--- src/rtl/uart_pkg.sv ---
// Shared UART constants: transmitter byte width and the 2-bit launch FSM encoding
// used by uart_tx_queue.
package uart_pkg;

  localparam int DATA_W = 8;

  localparam logic [1:0] ST_IDLE      = 2'd0;
  localparam logic [1:0] ST_WAIT_BUSY = 2'd1;
  localparam logic [1:0] ST_WAIT_DONE = 2'd2;

endpackage

--- src/rtl/uart_sync_fifo.sv ---
// Byte FIFO with a separate level counter; rd_data shows the head with no latency.
// A write while full is dropped, and a read while empty is ignored.
module uart_sync_fifo #(
  parameter int DEPTH  = 16,
  parameter int ADDR_W = 4,
  parameter int DATA_W = uart_pkg::DATA_W
) (
  input  logic              clk,
  input  logic              reset,
  input  logic              wr_en,
  input  logic [DATA_W-1:0] wr_data,
  input  logic              rd_en,
  output logic [DATA_W-1:0] rd_data,
  output logic              full,
  output logic              empty,
  output logic [ADDR_W:0]   level
);

  localparam logic [ADDR_W:0]   LVL_FULL = (ADDR_W+1)'(DEPTH);
  localparam logic [ADDR_W:0]   LVL_ONE  = (ADDR_W+1)'(1);
  localparam logic [ADDR_W-1:0] PTR_ONE  = ADDR_W'(1);

  logic [DATA_W-1:0] mem [DEPTH];
  logic [ADDR_W-1:0] wr_ptr;
  logic [ADDR_W-1:0] rd_ptr;
  logic              wr_ok;
  logic              rd_ok;

  // Both qualifiers look at the pre-edge level, so a full-cycle write is dropped
  // even if a pop frees a slot on the same edge.
  assign wr_ok   = wr_en && !full;
  assign rd_ok   = rd_en && !empty;
  assign full    = (level == LVL_FULL);
  assign empty   = (level == '0);
  assign rd_data = mem[rd_ptr];

  always_ff @(posedge clk) begin
    if (wr_ok) begin
      mem[wr_ptr] <= wr_data;
    end
  end

  always_ff @(posedge clk or posedge reset) begin
    if (reset) begin
      wr_ptr <= '0;
      rd_ptr <= '0;
      level  <= '0;
    end else begin
      if (wr_ok) begin
        wr_ptr <= wr_ptr + PTR_ONE;
      end
      if (rd_ok) begin
        rd_ptr <= rd_ptr + PTR_ONE;
      end
      case ({wr_ok, rd_ok})
        2'b10:   level <= level + LVL_ONE;
        2'b01:   level <= level - LVL_ONE;
        default: level <= level;
      endcase
    end
  end

endmodule

--- src/rtl/uart_tx_queue.sv ---
// Host-side byte queue feeding uart_tx via tx_start/tx_data/tx_busy/tx_done; bytes are dropped when full.
// UART_TXQ_OVF_EN adds a sticky ovf flag (set wins over ovf_clr) and its ovf_clr input.
module uart_tx_queue #(
  parameter int DEPTH  = 16,
  parameter int ADDR_W = 4,
  parameter int DATA_W = uart_pkg::DATA_W
) (
  input  logic              clk,
  input  logic              reset,
  input  logic              wr_en,
  input  logic [DATA_W-1:0] wr_data,
  output logic              full,
  output logic              empty,
  output logic [ADDR_W:0]   level,
  output logic              tx_start,
  output logic [DATA_W-1:0] tx_data,
  input  logic              tx_busy,
  input  logic              tx_done
`ifdef UART_TXQ_OVF_EN
  ,
  output logic              ovf,
  input  logic              ovf_clr
`endif
);

  import uart_pkg::*;

  logic [1:0]        state;
  logic              pop;
  logic [DATA_W-1:0] head;

  uart_sync_fifo #(
    .DEPTH  (DEPTH),
    .ADDR_W (ADDR_W),
    .DATA_W (DATA_W)
  ) u_fifo (
    .clk     (clk),
    .reset   (reset),
    .wr_en   (wr_en),
    .wr_data (wr_data),
    .rd_en   (pop),
    .rd_data (head),
    .full    (full),
    .empty   (empty),
    .level   (level)
  );

  assign pop = (state == ST_IDLE) && !empty && !tx_busy;

  // tx_data is only reloaded on a pop, so it holds from tx_start through tx_done.
  always_ff @(posedge clk or posedge reset) begin
    if (reset) begin
      state    <= ST_IDLE;
      tx_start <= 1'b0;
      tx_data  <= '0;
    end else begin
      tx_start <= 1'b0;
      case (state)
        ST_IDLE: begin
          if (pop) begin
            tx_data  <= head;
            tx_start <= 1'b1;
            state    <= ST_WAIT_BUSY;
          end
        end
        ST_WAIT_BUSY: begin
          if (tx_done) begin
            state <= ST_IDLE;
          end else if (tx_busy) begin
            state <= ST_WAIT_DONE;
          end
        end
        ST_WAIT_DONE: begin
          if (tx_done) begin
            state <= ST_IDLE;
          end
        end
        default: state <= ST_IDLE;
      endcase
    end
  end

`ifdef UART_TXQ_OVF_EN
  always_ff @(posedge clk or posedge reset) begin
    if (reset) begin
      ovf <= 1'b0;
    end else if (wr_en && full) begin
      ovf <= 1'b1;
    end else if (ovf_clr) begin
      ovf <= 1'b0;
    end
  end
`endif

endmodule
--- config.mk ---
export PLATFORM = ihp-sg13g2
export DESIGN_NAME = uart_tx_queue
export DESIGN_NICKNAME = d
export VERILOG_FILES = /design/src/rtl/uart_pkg.sv /design/src/rtl/uart_sync_fifo.sv /design/src/rtl/uart_tx_queue.sv
export SDC_FILE = /design/constraint.sdc
export NUM_CORES = 1
export LEC_CHECK = 0
export ABC_AREA = 1
export CORE_MARGIN = 20
export CORE_UTILIZATION = 31
export DETAILED_ROUTE_END_ITERATION = 10
export DONT_BUFFER_PORTS = 1
export PLACE_DENSITY = 0.53
export RECOVER_POWER = 25
export SKIP_CTS_REPAIR_TIMING = 1
export SYNTH_ARGS = -nofsm -noshare
export SYNTH_HDL_FRONTEND = slang
export SYNTH_SLANG_ARGS = --single-unit
export TNS_END_PERCENT = 50
--- constraint.sdc ---
create_clock -name clk -period 2.4 [get_ports clk]
set_input_delay 0 -clock clk [delete_from_list [all_inputs] [get_ports clk]]
set_output_delay 0 -clock clk [all_outputs]
set_load 0.005 [all_outputs]
==> results of run 1 <==
-- flip-flops by register name, summed over array words and instances (netlist names) --
signal,flops
state,2
u_fifo.mem,128
u_fifo.rd_ptr,4
u_fifo.level,5
u_fifo.wr_ptr,4
tx_start,1
tx_data,8
-- how the worst max path moves through the flow --
| stage | start | endpoint | slack [ps] |
|---|---|---|---|
| 6_report | u_fifo.level[0] | u_fifo.mem[6][5] | 620 |
| 5_1_grt | u_fifo.level[0] | u_fifo.level[4] | 420 |
| 4_1_cts | u_fifo.level[0] | u_fifo.mem[11][2] | 840 |
| 3_5_place_dp | u_fifo.level[0] | u_fifo.mem[11][2] | 850 |
| 3_3_place_gp | u_fifo.rd_ptr[0] | tx_data[4] | 860 |
| 2_1_floorplan | u_fifo.level[0] | u_fifo.level[4] | 1230 |
-- power breakdown --
part / switching [uW] / total [uW] / internal (uW)
Combinational: 1490 / 2390 / 900
Sequential: 457 / 5430 / 4970
Clock: 894 / 2880 / 1990
-- cell usage after synthesis (5+ instances only) --
master | instances | area share [%]
o21ai_1 | 154 | 11
xnor2_1 | 7 | 0.78
dfrbpq_1 | 152 | 57
buf_4 | 16 | 1.8
nor2_1 | 13 | 0.73
nand3_1 | 59 | 4.1
a221oi_1 | 6 | 0.67
nor2_2 | 5 | 0.42
a21oi_1 | 27 | 1.9
buf_2 | 10 | 0.70
nand2_2 | 26 | 2.2
inv_1 | 34 | 1.4
nand2b_1 | 48 | 3.3
buf_1 | 22 | 1.2
a21o_1 | 5 | 0.49
nand2_1 | 157 | 8.8
a22oi_1 | 16 | 1.3
-- layer usage --
layer	vias up	part of all wire, %
Metal5	-	0
Metal4	0	1.3
Metal3	40	49
Metal2	2633	50
Metal1	3066	-
-- placed cells by master, fill, tap and decap left out, drive strengths merged --
| master | instances |
|---|---|
| a21o | 5 |
| nand3b | 1 |
| nand2b | 48 |
| tiehi | 128 |
| o21ai | 154 |
| buf | 131 |
| xnor2 | 7 |
| nor2 | 18 |
| a21oi | 29 |
| nand3 | 59 |
| a22oi | 16 |
| a221oi | 6 |
| nor3 | 6 |
| dlygate4sd3 | 12 |
| inv | 43 |
| dfrbpq | 152 |
| xor2 | 1 |
| nand4 | 1 |
| and2 | 3 |
| nand2 | 183 |
| nor2b | 4 |
-- final cells by class --
type                    count  area share [%]
clock buffers              49            9.57
clock inverters             8           0.277
inverters                  35            1.25
multi-input cells         541            30.6
flip-flops and latches    152            47.4
tie cells                 128            5.91
repair buffers             94            5.05
-- worst max-delay path: cells and delay by family, from the launching register on --
kind            cells  cell delay [ps]
flops               1              250
buf+inv             2              310
simple gates        5              960
compound gates      1              120
-- per-stage QoR --
step	std cells	power, uW	area (um2)
CTS	995	10700	15500
finish	1007	10700	15700
global placement	938	7800	14000
global route	1007	11300	15700
detailed placement	938	7840	14000
floorplan	906	7050	13900
-- kinds of logic (layout without fill, tap and decap cells) --
kind of cell,after synthesis,count (layout),share of synthesized area (%)
AO/OA/AOI/OAI,210,210,15.3
buffers and inverters,85,186,5.58
XOR/XNOR,8,8,0.893
other,1,128,0.0558
flip-flops,152,152,57.2
AND/OR/NAND/NOR,323,323,20.9
==> summary.md, run 1 <==
| Metric | Value |
|---|---|
| Largest net degree at the start of global routing | 17 |
| Metal3 Resource Use GR | 11.0% |
| CP Launch Type | register |
| Routed Metal2 length | 13500 um |
| Final Slew Violations | 0 |
| Gr busiest metal | Metal2 |
| Sequential Area | 7450 um2 |
| Hold Path Origin | wr_data[6] |
| Worst path max stage delay | 390 ps |
| #FFs+latches synth | 152 |
| Worst slew pin tran | 477 ps |
| Top_reg_cell synth | dfrbpq_1 |
| Placer congestion estimate | 0.502 |
| Synthesis warning total | 1 |
| Status | finished, violations left |
| Final core utilization | 38.4% |
| Routed wire length | 27100 um |
| DR vias | 5739 |
| Unrepaired setup endpoints after global routing | false |
| CTS tree | done |
| Min Tclk post-route | 1780 ps |
| Die Ht | 245 um |
| Total GRT Usage | 6.16% |
| Final WS setup | 624 ps |
| Tap cells | 0 |
| Critical Path Fanout Max | 8 |
| CTS buffer count | 49 |
| CTS Sinks | 152 |
| Diode count | 0 |
| Number of fill cells in the layout | 2600 |
| Chip width | 245 um |
| Number of DRC markers in iteration 0 | 224 |
| CP most frequent cell | buf_1 |
| DR WL Metal4 | 364 um |
| Area of the multi-input gates | 4800 um2 |
| Top Ports | 29 |
| DR vias/cell | 5.70 |
| Sequence of cells on the critical path | nor2_1 -> nand3_1 -> nand2_1 -> nor3_1 -> nand2_2 -> buf_1 -> buf_1 -> o21ai_1 |
| Global Route Metal4 Usage | 0% |
| Detail Route Antenna Nets | 0 |
| WS Path Type | reg2reg |
| Final Hold Viols | 3 |
| Mean Syn Cell Area | 16.7 um2 |
| Root Driver | buf_8 |
| Hold path cells | 3 |
| Hold Path End | u_fifo.mem[12][6] |
| Layout cell share with drive strength beyond 1 | 8.34% |
| Cells after Synth | 779 |
| H-tree depth | 5 |
| Violated checks | hold timing, fanout limit |
| DRC | 0 |
| Core Box Area | 41000 um2 |
| Worst Hold Class | in2reg |
| CP required | 2640 ps |
| Register-to-Register Path Depth | 8 |
| PwrDens | 681 nW/um2 |
| R2R Path End | u_fifo.mem[6][5] |
| HPWL Detailed | 20300 um |
| Final setup skew | 13.6 ps |
| Final period utilization | 74.0% |
| Nets | 1014 |
| Router iterations before antenna repair | 4 |
| Count of input and output buffers | 0 |
| First-pass GRT wire length | 42000 um |
| R2R Setup Slk | 620 ps |
| Metal3 wire length | 13300 um |
| Slew HR | 81.0% |
| Critical-path top delay cell | nor3_1 |
| Worst Path Arrival | 2020 ps |
| Vias in the first global route | 6124 |
| Clk pin slew, worst setup/hold paths | 30 ps |
| Metal2 usage | 14.0% |
| FF-to-FF Start | u_fifo.level[0] |
| Post-synthesis cell type count | 29 |
| Dpl ws | 850 ps |
| Die area | 60000 um2 |
| Pleak | 1.66 uW |
| Layout overhead on the synthesized area | 20.8% |
| CTS max path bufs | 3 |
| Setup crit end kind | register |
| Starting density of the core | 31.8% |
| Max cap viols | 0 |
| Seq/Total Area, Yosys | 57.2% |
| Total gr overflow | 0 |
| Worst-Skew Late Latency | 380 ps |
| Tightest hold margin | -3.21 ps |
| DR WL/cell | 26.9 um |
| Cell Area, Synth | 13000 um2 |
| Row cnt | 53 |
| Initial antenna violation count | 0 |
| Fmax | 563 MHz |
| Worst vdd ir | 17000 uV |
| Setup TNS | 0 ps |
| Pins over their fanout limit | 1 |
| Endpoints failing setup | 0 |
Power figures use the tool's default switching activity.
==> run 2, diff against run 1 <==
==> constraint.sdc (replaced) <==
create_clock -name clk -period 1.86 [get_ports clk]
set_input_delay 0 -clock clk [delete_from_list [all_inputs] [get_ports clk]]
set_output_delay 0 -clock clk [all_outputs]
set_load 0.005 [all_outputs]
==> run 2 against run 1 <==
  * The flow finishes with violations (fanout limit)
  * Clock-buffer cell count unchanged
  * Final cell count increased by 0.20%
  * Clock power increased by 29%
  * Sequential cell count unchanged
  * Utilization increased by 0.053 points
  * Global-route usage about the same
  * Critical path depth decreased by 1
  * Setup slack got worse by 280 ps
  * Fmax increased by 17%
  * Final area increased by 0.14%
  * Clock skew decreased by 6.6 ps
==> summary.md, run 2 (synthesized netlist as in run 1, its figures left out) <==
| Metric | Value |
|---|---|
| Total gr overflow | 0 (unchanged) |
| Router iterations before antenna repair | 4 (unchanged) |
| Metal3 wire length | 13600 um (+2.7%) |
| Root Driver | buf_8 |
| Routed Metal2 length | 13600 um (+0.53%) |
| Worst slew pin tran | 500 ps (+22.8 ps) |
| Worst-Skew Late Latency | 370 ps (about the same) |
| Int Power | 10200 uW (+29%) |
| Die area | 60000 um2 (unchanged) |
| DR vias | 5802 (+1.1%) |
| Sw frac | 26.8% (+0.22 points) |
| CP Launch Type | register |
| Worst Hold Class | in2reg |
| CTS buffer count | 49 (unchanged) |
| WS Path Type | reg2reg |
| Largest net degree at the start of global routing | 17 (unchanged) |
| Total GRT Usage | 6.19% (+0.030 points) |
| Pleak | 1.65 uW (-0.40%) |
| DR WL Metal4 | 474 um (+30%) |
| Sequential Area | 7450 um2 (unchanged) |
| Most common cell after layout, fill and taps aside | nand2_1 |
| Initial antenna violation count | 0 (unchanged) |
| Endpoints failing setup | 0 (unchanged) |
| Status | finished, violations left |
| Hold path cells | 3 (unchanged) |
| DRC | 0 (unchanged) |
| Vias in the first global route | 5974 (-2.4%) |
| Top Registers | u_fifo.mem: 128 flops, tx_data: 8 flops, u_fifo.level: 5 flops |
| Chip width | 245 um (unchanged) |
| Final Cell Area | 15700 um2 (+0.14%) |
| CP required | 2100 ps (-540 ps) |
| Unrepaired setup endpoints after global routing | false |
| Clock network fraction of design power | 26.7% (-0.2 points) |
| Max cap viols | 0 (unchanged) |
| Setup crit end kind | register |
| Layout overhead on the synthesized area | 20.9% |
| Tap cells | 0 (unchanged) |
| Row cnt | 53 (unchanged) |
| Gate power share | 22.5% (+0.2 points) |
| Final core utilization | 38.4% (+0.053 points) |
| CTS max path bufs | 3 (unchanged) |
| Layout cell share with drive strength beyond 1 | 8.92% (+0.58 points) |
| Final Slew Violations | 0 (unchanged) |
| Commonest cells after routing, fill and taps aside | 158 x nand2_1, 154 x o21ai_1, 152 x dfrbpq_1 |
| Nets | 1016 (+0.20%) |
| First-pass GRT wire length | 42000 um (about the same) |
| Pins over their fanout limit | 1 (unchanged) |
| Count of input and output buffers | 0 (unchanged) |
| Psw | 3710 uW (+31%) |
| Number of fill cells in the layout | 2627 (+1.0%) |
| PwrDens | 881 nW/um2 (+29%) |
| Dpl cell area | 14000 um2 (+0.23%) |
| Largest register FFs | 128 (unchanged) |
| Power consumption | 13900 uW (+30%) |
| Detail Route Antenna Nets | 0 (unchanged) |
| Placer congestion estimate | 0.502 (unchanged) |
| Number of DRC markers in iteration 0 | 247 (+10%) |
| Worst Path Arrival | 1750 ps (-270 ps) |
| Routed wire length | 27700 um (+2.0%) |
| Slew HR | 80.1% (-0.91 points) |
| Final period utilization | 81.5% (+7.5 points) |
| CTS Sinks | 152 (unchanged) |
| Violated checks | fanout limit |
| Die Ht | 245 um (unchanged) |
| DR vias/cell | 5.75 (+0.90%) |
| HPWL Detailed | 20800 um (+2.4%) |
| Starting density of the core | 31.8% (unchanged) |
| Critical Path Fanout Max | 8 (unchanged) |
| H-tree depth | 5 (unchanged) |
| Worst vdd ir | 10600 uV (-38%) |
| Core Box Area | 41000 um2 (unchanged) |
| Top Ports | 29 (unchanged) |
| Fmax | 660 MHz (+17%) |
| Most flops, register | u_fifo.mem |
| Clk pin slew, worst setup/hold paths | 30 ps (about the same) |
| Final setup skew | 6.93 ps (-6.65 ps) |
| CTS tree | done |
| Register-to-Register Path Depth | 7 (-1) |
| Min Tclk post-route | 1520 ps (-261 ps) |
| Sequential power share | 50.7% (about the same) |
| Final Hold Viols | 0 (-3) |
| DR WL/cell | 27.4 um (+1.8%) |
| Area of the multi-input gates | 4820 um2 (+0.45%) |
| Setup TNS | 0 ps (unchanged) |
| Diode count | 0 (unchanged) |
[run 2: cell count changes in the layout (fill, tap and decap cells not counted), sizes merged]
cell	before	now
buf	131	135
dlygate4sd3	12	10
[run 2: layout make-up]
cell class                 count  area share (%)
multi-input combinational    541            30.7
sequential                   152            47.3
timing repair buffer          96            5.04
tie                          128            5.90
clock buffer                  49            9.56
inverter                      35            1.25
clock inverter                 8           0.277
[run 2: final timing paths]
check | start | to | slack [ps]
setup / recovery | u_fifo.level[0] | u_fifo.mem[8][6] | 340
hold / removal | wr_data[6] | u_fifo.mem[11][6] | 20
setup reg to reg | u_fifo.level[0] | u_fifo.mem[8][6] | 340
hold reg to reg | u_fifo.mem[9][7] | u_fifo.mem[9][7] | 290
max in group asynchronous | reset | tx_data[3] | 1260
min in group asynchronous | reset | tx_start | 250
[run 2: power by group through the flow]
| stage | sequential [uW] | combinational [uW] | clock, uW |
|---|---|---|---|
| floorplan | 6780 | 2310 | 0 |
| global placement | 7100 | 3050 | 0 |
| detailed placement | 7100 | 3060 | 0 |
| CTS | 7070 | 3090 | 3750 |
| global route | 7170 | 3510 | 3910 |
| finish | 7040 | 3120 | 3710 |
[run 2: per-layer routing]
metal	share of wire [%]	track usage (%)	up-vias
Metal1	-	-	3067
Metal4	1.7	0.108	0
Metal2	49	13.9	2658
Metal5	0	0	-
Metal3	49	11.0	77
[run 2: critical path: stages (launching register included)]
cell	delay, ps
dfrbpq_1	270
nor2_2	80
nand3_1	50
nand2_1	250
nor3_2	290
nand2_2	150
buf_1	180
o21ai_1	110
[run 2: per-stage QoR]
step	hold slack, ps	instances	setup slack [ps]
3_5_place_dp	98.2	942	396
2_1_floorplan	81.6	906	689
6_report	17.2	1009	344
4_1_cts	-308	999	402
5_1_grt	21.1	1009	133
3_3_place_gp	84.0	942	397
==> run 3, diff against run 2 <==
==> constraint.sdc (replaced) <==
create_clock -name clk -period 1.5 [get_ports clk]
set_input_delay 0 -clock clk [delete_from_list [all_inputs] [get_ports clk]]
set_output_delay 0 -clock clk [all_outputs]
set_load 0.005 [all_outputs]
==> run 3 against run 2 <==
  * The flow still finishes with violations (fanout limit)
  * Utilization is 0.61 points higher
  * Clock-buffer cell count unchanged
  * Critical path depth stayed put
  * Clock power is 24% higher
  * Critical endpoint is now u_fifo.mem[12][4]
  * First-iteration DRC count decreased by 4.9%
  * Largest power group unchanged
==> summary.md, run 3 (synthesized netlist as in run 1, its figures left out) <==
| Metric | Value |
|---|---|
| Status | finished, violations left |
| Violated checks | fanout limit |
| Min Tclk post-route | 1380 ps (-140 ps) |
| Hold Path End | u_fifo.mem[13][4] |
| CP startpoint | u_fifo.level[1] |
| Hold Path Origin | wr_data[4] |
| Top Ports | 29 (unchanged) |
| Critical Path Fanout Max | 8 (unchanged) |
| Routed Metal2 length | 14000 um (+3.3%) |
| DRC | 0 (unchanged) |
| Core Box Area | 41000 um2 (unchanged) |
| Row cnt | 53 (unchanged) |
| CTS tree | done |
| Routed wire length | 27600 um (-0.11%) |
| Most flops, register | u_fifo.mem |
| Slew HR | 83.3% (+3.2 points) |
| Cells after DPL | 958 (+1.7%) |
| WS Path Type | reg2reg |
| Final cell count without fillers | 1027 (+1.8%) |
| Layout cell share with drive strength beyond 1 | 10.0% (+1.1 points) |
| Nets | 1034 (+1.8%) |
| Diode count | 0 (unchanged) |
| Die Ht | 245 um (unchanged) |
| Metal3 wire length | 13400 um (-1.7%) |
| Starting density of the core | 31.8% (unchanged) |
| FF-to-FF Start | u_fifo.level[1] |
| Router iterations before antenna repair | 4 (unchanged) |
| Endpoints failing setup | 0 (unchanged) |
| Layout overhead on the synthesized area | 22.9% |
| Total gr overflow | 0 (unchanged) |
| Dpl cell area | 14300 um2 (+1.6%) |
| Number of DRC markers in iteration 0 | 235 (-4.9%) |
| Most common cell after layout, fill and taps aside | nand2_1 |
| Pleak | 1.65 uW (-0.23%) |
| R2R Path End | u_fifo.mem[12][4] |
| Register-to-Register Path Depth | 7 (unchanged) |
| CTS max path bufs | 3 (unchanged) |
| Chip width | 245 um (unchanged) |
| Final Cell Area | 16000 um2 (+1.6%) |
| Fmax | 727 MHz (+10%) |
| First-pass GRT wire length | 42400 um (+0.77%) |
| Root Driver | buf_8 |
| DR vias/cell | 5.62 (-2.2%) |
| Detail Route Antenna Nets | 0 (unchanged) |
| Placer congestion estimate | 0.500 (-0.36%) |
| Commonest cells after routing, fill and taps aside | 157 x nand2_1, 154 x o21ai_1, 152 x dfrbpq_1 |
| CTS buffer count | 49 (unchanged) |
| Clk pin slew, worst setup/hold paths | 30 ps (about the same) |
| Initial antenna violation count | 0 (unchanged) |
| Worst Path Arrival | 1610 ps (-140 ps) |
| CP required | 1740 ps (-360 ps) |
| CP Launch Type | register |
| Worst-Skew Late Latency | 370 ps (about the same) |
| Unrepaired setup endpoints after global routing | true |
| Power consumption | 17400 uW (+26%) |
| HPWL Detailed | 20800 um (-0.36%) |
| Worst slew pin tran | 419 ps (-81.0 ps) |
| DR WL/cell | 26.9 um (-1.9%) |
| Final setup skew | 5.74 ps (-1.19 ps) |
| R2R Setup Slk | 120 ps (-220 ps) |
| Count of input and output buffers | 0 (unchanged) |
| Final period utilization | 91.7% (+10 points) |
| Die area | 60000 um2 (unchanged) |
| Hold path cells | 3 (unchanged) |
| Worst vdd ir | 27200 uV (+160%) |
| CTS Sinks | 152 (unchanged) |
| PwrDens | 1090 nW/um2 (+24%) |
| Tap cells | 0 (unchanged) |
| Top Registers | u_fifo.mem: 128 flops, tx_data: 8 flops, u_fifo.level: 5 flops |
| Largest register FFs | 128 (unchanged) |
| Final Hold Viols | 0 (unchanged) |
| Setup crit end kind | register |
| DR WL Metal4 | 227 um (-52%) |
| Final Slew Violations | 0 (unchanged) |
| Vias in the first global route | 6011 (+0.62%) |
| Pins over their fanout limit | 1 (unchanged) |
| H-tree depth | 5 (unchanged) |
| Worst Hold Class | in2reg |
| Max cap viols | 0 (unchanged) |
| Total GRT Usage | 6.22% (+0.027 points) |
| DR vias | 5774 (-0.48%) |
| Largest net degree at the start of global routing | 17 (unchanged) |
-- run 3: changes by cell type in the layout (fill, tap and decap cells not counted) --
cell           before  now
buf_1              83   91
buf_4               0    5
buf_8              33   38
buf_2               3    4
dlygate4sd3_1      10    9
nand2_1           158  157
nand2_2            25   26
nor2b_1             3    2
nor2b_2             1    2
-- run 3: worst max-delay path, cell delays in order (launching register included) --
cell and delay (ps):
dfrbpq_1 220, nor2_2 70, nand3_1 70, nand2_2 160, nor3_2 250, nand2_2 210
buf_4 150, o21ai_1 90
-- run 3: area by class of cell --
type,instances,area [um2]
clock buffers,49,1500
inverters,35,196
clock inverters,8,43.5
repair buffers,114,1030
flip-flops and latches,152,7450
multi-input cells,541,4830
tie cells,128,929
fillers,2576,25000
-- run 3: report_power, final --
part           switching (uW)  internal, uW
combinational            2470          1660
clock                    1420          3180
sequential                726          7950
-- run 3: worst max-delay path by stage --
stage	cells after the start	slack, ps	end
after floorplan	11	330	u_fifo.level[4]
after global placement	7	160	u_fifo.mem[12][4]
after detailed placement	7	130	u_fifo.mem[12][4]
after CTS	7	110	u_fifo.mem[12][4]
after global routing	7	-6	u_fifo.mem[12][4]
final	7	120	u_fifo.mem[12][4]
-- run 3: metrics by stage --
stage / setup TNS, ps / setup slack (ps) / utilization [%] / hold WS [ps]
6_report: 0 / 124 / 39.0 / 7.50
5_1_grt: -5.57 / -5.57 / 39.0 / 23.9
4_1_cts: 0 / 107 / 38.6 / -299
3_5_place_dp: 0 / 131 / 34.8 / 97.3
3_3_place_gp: 0 / 160 / 34.8 / 96.7
2_1_floorplan: 0 / 329 / - / 81.6
-- run 3: layer usage --
metal | vias to the layer above | share of wire, % | GRT usage, %
Metal1 | 3097 | - | -
Metal2 | 2629 | 51 | 14.3
Metal3 | 48 | 48 | 10.9
Metal4 | 0 | 0.82 | 0
Metal5 | - | 0 | 0
